==> src/rtl/bp_pkg.sv <==
// Shared branch-predictor types: checkpoint entry layout, direction encoding
// and the default queue geometry.
package bp_pkg;

  localparam int BQ_DEPTH   = 8;
  localparam int BQ_PC_W    = 32;
  localparam int BQ_GHIST_W = 8;
  localparam int BQ_NCOMP   = 2;
  localparam int BQ_PTR_W   = $clog2(BQ_DEPTH);

  typedef enum logic {
    NOT_TAKEN = 1'b0,
    TAKEN     = 1'b1
  } br_dir_e;

  typedef struct packed {
    logic [BQ_PC_W-1:0]    pc;
    logic [BQ_GHIST_W-1:0] ghist;
    br_dir_e               pred;
    logic [BQ_NCOMP-1:0]   comp;
    logic [BQ_PC_W-1:0]    alt_pc;
  } bq_entry_t;

  // Bit i is set when component predictor i agreed with the actual outcome.
  function automatic logic [BQ_NCOMP-1:0] comp_agree(input logic [BQ_NCOMP-1:0] comp,
                                                     input logic taken);
    comp_agree = ~(comp ^ {BQ_NCOMP{taken}});
  endfunction

endpackage

==> src/rtl/bq_storage.sv <==
// Checkpoint register file: one synchronous write port, one asynchronous
// read port used for the queue head. Contents are intentionally not reset.
module bq_storage
  import bp_pkg::*;
#(
  parameter int DEPTH = BQ_DEPTH,
  localparam int PTR_W = $clog2(DEPTH)
) (
  input  logic             clk,
  input  logic             we_i,
  input  logic [PTR_W-1:0] waddr_i,
  input  bq_entry_t        wdata_i,
  input  logic [PTR_W-1:0] raddr_i,
  output bq_entry_t        rdata_o
);

  bq_entry_t mem_q [DEPTH];

  // Entry write
  always_ff @(posedge clk) begin
    if (we_i) begin
      mem_q[waddr_i] <= wdata_i;
    end
  end

  assign rdata_o = mem_q[raddr_i];

endmodule

==> src/rtl/branch_checkpoint_queue.sv <==
// In-order queue of branch prediction checkpoints: resolves mispredicts at
// commit, redirects the front end and emits a registered training packet.
module branch_checkpoint_queue
  import bp_pkg::*;
#(
  parameter int DEPTH   = BQ_DEPTH,
  parameter int PC_W    = BQ_PC_W,
  parameter int GHIST_W = BQ_GHIST_W,
  parameter int NCOMP   = BQ_NCOMP
) (
  input  logic                       clk,
  input  logic                       rst_n,
  input  logic                       alloc_valid,
  output logic                       alloc_ready,
  input  logic [PC_W-1:0]            alloc_pc,
  input  logic [GHIST_W-1:0]         alloc_ghist,
  input  logic                       alloc_pred,
  input  logic [NCOMP-1:0]           alloc_comp,
  input  logic [PC_W-1:0]            alloc_alt_pc,
  input  logic                       commit_valid,
  input  logic                       commit_taken,
  input  logic                       ext_flush,
  output logic                       mispredict,
  output logic [PC_W-1:0]            recovery_pc,
  output logic                       upd_valid,
  output logic [PC_W-1:0]            upd_pc,
  output logic [GHIST_W-1:0]         upd_ghist,
  output logic                       upd_taken,
  output logic [NCOMP-1:0]           upd_comp_ok,
  output logic [$clog2(DEPTH):0]     count,
  output logic                       err_overflow,
  output logic                       err_underflow
);

  localparam int PTR_W = $clog2(DEPTH);
  localparam int CNT_W = PTR_W + 1;
  localparam logic [PTR_W-1:0] PTR_ONE   = {{(PTR_W-1){1'b0}}, 1'b1};
  localparam logic [CNT_W-1:0] CNT_ONE   = {{(CNT_W-1){1'b0}}, 1'b1};
  localparam logic [CNT_W-1:0] CNT_DEPTH = CNT_W'(DEPTH);

  logic [PTR_W-1:0]   wr_ptr_q, wr_ptr_d, rd_ptr_q, rd_ptr_d, rd_next_s;
  logic [CNT_W-1:0]   count_q, count_d;
  logic               err_ovf_q, err_ovf_d, err_unf_q, err_unf_d;
  logic               upd_valid_q, upd_valid_d, upd_taken_q, upd_taken_d;
  logic [PC_W-1:0]    upd_pc_q, upd_pc_d;
  logic [GHIST_W-1:0] upd_ghist_q, upd_ghist_d;
  logic [NCOMP-1:0]   upd_comp_ok_q, upd_comp_ok_d;

  logic      empty_s, full_s, alloc_acc_s, do_commit_s, mispredict_s, we_s;
  bq_entry_t head_s, wentry_s;

  assign empty_s      = (count_q == {CNT_W{1'b0}});
  assign full_s       = (count_q == CNT_DEPTH);
  assign alloc_acc_s  = alloc_valid & ~full_s;
  assign do_commit_s  = commit_valid & ~empty_s;
  assign mispredict_s = do_commit_s & (commit_taken != head_s.pred);
  assign rd_next_s    = rd_ptr_q + PTR_ONE;
  // Wrong-path allocs arriving alongside a squash never land in storage.
  assign we_s         = alloc_acc_s & ~mispredict_s & ~ext_flush;

  assign wentry_s.pc     = alloc_pc;
  assign wentry_s.ghist  = alloc_ghist;
  assign wentry_s.pred   = br_dir_e'(alloc_pred);
  assign wentry_s.comp   = alloc_comp;
  assign wentry_s.alt_pc = alloc_alt_pc;

  bq_storage #(.DEPTH(DEPTH)) u_storage (
    .clk     (clk),
    .we_i    (we_s),
    .waddr_i (wr_ptr_q),
    .wdata_i (wentry_s),
    .raddr_i (rd_ptr_q),
    .rdata_o (head_s)
  );

  // Pointer, occupancy, error and training-packet next state
  always_comb begin
    wr_ptr_d      = wr_ptr_q;
    rd_ptr_d      = rd_ptr_q;
    count_d       = count_q;
    err_ovf_d     = err_ovf_q | (alloc_valid & full_s & ~mispredict_s);
    err_unf_d     = err_unf_q | (commit_valid & empty_s);
    upd_valid_d   = do_commit_s;
    upd_pc_d      = upd_pc_q;
    upd_ghist_d   = upd_ghist_q;
    upd_taken_d   = upd_taken_q;
    upd_comp_ok_d = upd_comp_ok_q;
    if (do_commit_s) begin
      rd_ptr_d      = rd_next_s;
      upd_pc_d      = head_s.pc;
      upd_ghist_d   = head_s.ghist;
      upd_taken_d   = commit_taken;
      upd_comp_ok_d = comp_agree(head_s.comp, commit_taken);
    end else begin
      rd_ptr_d = rd_ptr_q;
    end
    if (mispredict_s || ext_flush) begin
      wr_ptr_d = rd_ptr_d;
      count_d  = {CNT_W{1'b0}};
    end else begin
      if (alloc_acc_s) begin
        wr_ptr_d = wr_ptr_q + PTR_ONE;
      end else begin
        wr_ptr_d = wr_ptr_q;
      end
      if (alloc_acc_s && !do_commit_s) begin
        count_d = count_q + CNT_ONE;
      end else if (!alloc_acc_s && do_commit_s) begin
        count_d = count_q - CNT_ONE;
      end else begin
        count_d = count_q;
      end
    end
  end

  // State registers with synchronous active-low reset
  always_ff @(posedge clk) begin
    if (!rst_n) begin
      wr_ptr_q      <= {PTR_W{1'b0}};
      rd_ptr_q      <= {PTR_W{1'b0}};
      count_q       <= {CNT_W{1'b0}};
      err_ovf_q     <= 1'b0;
      err_unf_q     <= 1'b0;
      upd_valid_q   <= 1'b0;
      upd_pc_q      <= {PC_W{1'b0}};
      upd_ghist_q   <= {GHIST_W{1'b0}};
      upd_taken_q   <= 1'b0;
      upd_comp_ok_q <= {NCOMP{1'b0}};
    end else begin
      wr_ptr_q      <= wr_ptr_d;
      rd_ptr_q      <= rd_ptr_d;
      count_q       <= count_d;
      err_ovf_q     <= err_ovf_d;
      err_unf_q     <= err_unf_d;
      upd_valid_q   <= upd_valid_d;
      upd_pc_q      <= upd_pc_d;
      upd_ghist_q   <= upd_ghist_d;
      upd_taken_q   <= upd_taken_d;
      upd_comp_ok_q <= upd_comp_ok_d;
    end
  end

  assign alloc_ready   = ~full_s;
  assign mispredict    = mispredict_s;
  assign recovery_pc   = mispredict_s ? head_s.alt_pc : {PC_W{1'b0}};
  assign upd_valid     = upd_valid_q;
  assign upd_pc        = upd_pc_q;
  assign upd_ghist     = upd_ghist_q;
  assign upd_taken     = upd_taken_q;
  assign upd_comp_ok   = upd_comp_ok_q;
  assign count         = count_q;
  assign err_overflow  = err_ovf_q;
  assign err_underflow = err_unf_q;

endmodule

==> config.mk <==
export PLATFORM = asap7
export DESIGN_NAME = branch_checkpoint_queue
export DESIGN_NICKNAME = d
export VERILOG_FILES = /design/src/rtl/bp_pkg.sv /design/src/rtl/bq_storage.sv /design/src/rtl/branch_checkpoint_queue.sv
export SDC_FILE = /design/constraint.sdc
export NUM_CORES = 1
export LEC_CHECK = 0
export ABC_AREA = 1
export BUFFER_PORTS_ARGS = -buffer_cell BUFx3_ASAP7_75t_R
export CAP_MARGIN = 40
export CORE_MARGIN = 1.2
export CORE_UTILIZATION = 60
export CORNER = WC
export CTS_CLUSTER_SIZE = 28
export DETAILED_ROUTE_END_ITERATION = 10
export PLACE_DENSITY = 0.8
export SYNTH_ARGS = -nofsm -noshare
export SYNTH_HDL_FRONTEND = slang
export SYNTH_SLANG_ARGS = --single-unit
==> constraint.sdc <==
# times in ps, capacitances in fF
create_clock -name clk -period 590 [get_ports clk]
set_clock_uncertainty 15 [all_clocks]
set_input_delay 88.5 -clock clk [delete_from_list [all_inputs] [get_ports clk]]
set_output_delay 88.5 -clock clk [all_outputs]
set_load 10 [all_outputs]
==> reports/summary.md <==
For this block, wires on M2 add up to 3848 um. Data on the critical path arrives at its endpoint at 605 ps. After global routing the overflow that remains totals 0. The length of routed M4 wiring was 1657 um. Worst slew slack as a fraction of its limit: 0.1212. The combined global-route utilization of all metal layers was 0.1401; the area growth from synthesis to layout was 13.45%. The post-CTS clock slew at the launch and capture registers of the worst setup and hold paths is 26 ps.

The maximum fanout along the worst path was 7; the detailed-route wire length per cell was 2.770 um. The leakage dissipation was 7129 nW; the flip-flop and latch count after synthesis was 656. The tools report the tightest hold margin as 5.149 ps. For the worst-skew pair, the clock arrives at the later sink with an insertion delay of 138 ps. Sorting the synthesized cells by area gives the leading types as DFFHQNx1_ASAP7_75t_R (40%), OAI21x1_ASAP7_75t_R (30%), INVx1_ASAP7_75t_R (6.9%).

Data on the critical path is required at its endpoint by 487 ps. For the number of warnings printed during yosys synthesis, the log shows 1. The logs give 782.4 um2 for the floorplan core area and 5849 um for the total M3 wirelength after detailed routing.

After detailed placement, the design holds a cell count of 3,985. The logs give 3,704 for the post-synthesis cell count and 0.4001 for the fraction of the yosys area taken by sequential cells. At the end of the flow, the number of nets in the layout was 3,984. By instance count, the leading cell after synthesis is OAI21x1_ASAP7_75t_R. The final number of max-transition violations is 0. After synthesis, the most frequently instantiated cells are OAI21x1_ASAP7_75t_R (1,212), INVx1_ASAP7_75t_R (750), DFFHQNx1_ASAP7_75t_R (656), AO21x1_ASAP7_75t_R (363), BUFx2_ASAP7_75t_R (266). The number of clock buffers added by TritonCTS is 38.

A synthesized cell averages 0.1291 um2. The number of vias after detailed routing is 34,553, and the maximum ir drop on the vdd rail is 0.003311 V. The tools report the via count of the first global-routing pass as 29,829.

The number of diodes added for antenna fixing is 0. The tools report the final hold violation count as 0. Detailed placement finished with a half-perimeter wire length of 6788 um.

The tools report the total nets after synthesis as 3,786. Once detail routing completed, the nets flagged for antenna violations numbered 0. In this run the core area contains 103 standard-cell rows. The final cell count without fillers is 4,189. The first detailed-routing pass took 4 iterations. No sink is reached through more buffers than the 3 on the longest clock path. The logs give 0 for the number of max-cap violations and 26 for the count of unique library cells instantiated by Yosys. The clock sink total came out at 656. The H-tree was split into 2 levels. Fraction of layout instances using a drive strength above 1: 0.1519.

Setup repair after global routing could not meet its margin everywhere. Adding up every negative setup slack in the final design gives -44,260 ps. In this run the count of I/O pins placed on the die edge is 165. For this design the ratio of total power to cell area is 6712 nW/um2. STA classifies the critical path startpoint as a flip-flop. The critical path class is flip-flop to output port. The overall die height is 30.63 um. The achievable clock frequency was 1.411 GHz; the overall die area was 938.1 um2. The checks that failed: negative setup slack. The tree is rooted in a BUFx8_ASAP7_75t_R. The portion of synthesized cell area occupied by the leading cell type is 0.4001.

Entering global routing, the biggest net connects 75 pins. TritonCTS built the clock tree. The path category of the worst min-delay check was input port to flip-flop. The tools report the first-pass GRT wire length as 16,810 um. For the setup slack after layout, the log shows -118.7 ps. The synthesized netlist occupies a cell area of 478.1 um2. In this run the tool buffered the top-level ports with 164 buffer cells. The nature of the critical path endpoint was an output port.

After the first detailed-routing iteration, the DRC count stood at 571. The largest total area in the synthesized netlist belongs to DFFHQNx1_ASAP7_75t_R. Time the final worst path needs with I/O delays and setup: 708.7 ps. The final clock period utilization by the worst path was 1.201; the via count normalized by instance count was 8.249.

The async set-reset flop share out of synthesis came out at 0. Before CTS, the worst setup slack after placement is -9.008 ps. The congestion estimate from routability-driven global placement came to 0.5713. In the routed design, unresolved DRC markers number 0. Total routed wirelength: 11,600 um.

Setup violations remaining at the end of the flow were counted as 652. The run finished, with violations left. Commonest register cell after synthesis: DFFHQNx1_ASAP7_75t_R. Transition time at the pin with the least slew margin: 281.2 ps.

The starting density of the core is 0.6111, and the width of the die is 30.63 um.
==> timing repair <==
item | CTS | global route
pin swaps | 9 | 9
gates cloned | 31 | 27
setup buffers | 41 | 32
gates resized for setup | 286 | 104
setup endpoints to repair | 576 | 670
hold buffers | 5 | 0
endpoints found under the hold margin | 5 | 0
==> cell type report <==
class | instances | area [um2]
fill | 3586 | 240.0
multi-input combinational | 1982 | 228.5
sequential | 656 | 191.3
timing repair buffer | 472 | 65.80
inverter | 752 | 33.46
clock buffer | 64 | 15.43
tap | 258 | 7.523
clock inverter | 5 | 0.3645
==> metrics by stage <==
stage               instance area (um2)  total power, mW  utilization
global route                      542.4            3.740       0.6933
detailed placement                494.1            2.820       0.6316
CTS                               530.6            3.608       0.6782
finish                            542.4            3.641       0.6933
floorplan                         478.2            2.688            -
global placement                  494.1            2.801       0.6316
==> layer usage <==
metal,share of wire,track usage
M2,0.33,0.3316
M3,0.50,0.2970
M4,0.14,0.03372
M5,0.021,0.01717
M6,0.00017,0
M7,0,0
==> worst paths after layout <==
check        slack (ps)  cells after the start                    start                          endpoint
max reg2reg         -95                     16   rd_ptr_q[0]$_SDFF_PN0_  u_storage.mem_q[7][10]$_DFFE_PP_
max                -119                     11   rd_ptr_q[0]$_SDFF_PN0_                   recovery_pc[25]
min                   5                      4             commit_taken       upd_comp_ok[0]$_SDFFE_PN0P_
min reg2reg          66                      1  err_overflow$_SDFF_PN0_           err_overflow$_SDFF_PN0_
==> report_power, final <==
group | internal (mW) | switching (mW)
Clock | 0.423 | 0.366
Sequential | 1.56 | 0.118
Combinational | 0.483 | 0.689
==> flip-flops by register name, summed over array words and instances, names as in the netlist, 2 cells and up <==
name / count
upd_comp_ok: 2
u_storage.mem_q: 600
wr_ptr_q: 3
rd_ptr_q: 3
count: 4
upd_ghist: 8
upd_pc: 32
==> cells in the final DEF, fill, tap and decap left out, types with 8 or more instances in the layout <==
| master | netlist | routed |
|---|---|---|
| OAI21x1_ASAP7_75t_R | 1212 | 1212 |
| INVx1_ASAP7_75t_R | 750 | 738 |
| DFFHQNx1_ASAP7_75t_R | 656 | 654 |
| AO21x1_ASAP7_75t_R | 363 | 362 |
| BUFx3_ASAP7_75t_R | 0 | 167 |
| BUFx6f_ASAP7_75t_R | 40 | 118 |
| BUFx12f_ASAP7_75t_R | 0 | 93 |
| AOI21x1_ASAP7_75t_R | 87 | 87 |
| AOI221x1_ASAP7_75t_R | 80 | 80 |
| BUFx2_ASAP7_75t_R | 266 | 69 |
| AOI22x1_ASAP7_75t_R | 68 | 68 |
| NAND2x1_ASAP7_75t_R | 67 | 55 |
| AO221x1_ASAP7_75t_R | 42 | 42 |
| BUFx16f_ASAP7_75t_R | 0 | 40 |
| NOR2x1_ASAP7_75t_R | 21 | 21 |
| BUFx4f_ASAP7_75t_R | 1 | 14 |
| NAND2x2_ASAP7_75t_R | 0 | 12 |
| AND2x2_ASAP7_75t_R | 12 | 12 |
| AND3x1_ASAP7_75t_R | 11 | 11 |
| INVx4_ASAP7_75t_R | 0 | 10 |
| BUFx4_ASAP7_75t_R | 0 | 10 |
| BUFx10_ASAP7_75t_R | 0 | 9 |
| BUFx8_ASAP7_75t_R | 0 | 8 |
==> critical path: stages (launching register included) <==
cell and delay, ps:
DFFHQNx3_ASAP7_75t_R 117, BUFx6f_ASAP7_75t_R 39, AND2x2_ASAP7_75t_R 31, NOR2x1_ASAP7_75t_R 30, OAI21x1_ASAP7_75t_R 23, BUFx3_ASAP7_75t_R 34, AOI21x1_ASAP7_75t_R 20, OAI21x1_ASAP7_75t_R 23
BUFx6f_ASAP7_75t_R 37, BUFx12f_ASAP7_75t_R 32, AOI21x1_ASAP7_75t_R 30, BUFx6f_ASAP7_75t_R 42
==> kinds of logic (layout without fill, tap and decap cells) <==
logic type,after synthesis,after routing,synth area share
buffers and inverters,1067,1293,0.1238
adders and majority gates,1,1,0.0004269
DFF,656,656,0.4001
AOI/OAI and AO/OA,1860,1860,0.4528
xor gates and xnor gates,4,4,0.001342
and+or+nand+nor,116,117,0.02150
(Power assumes the default switching activity.)
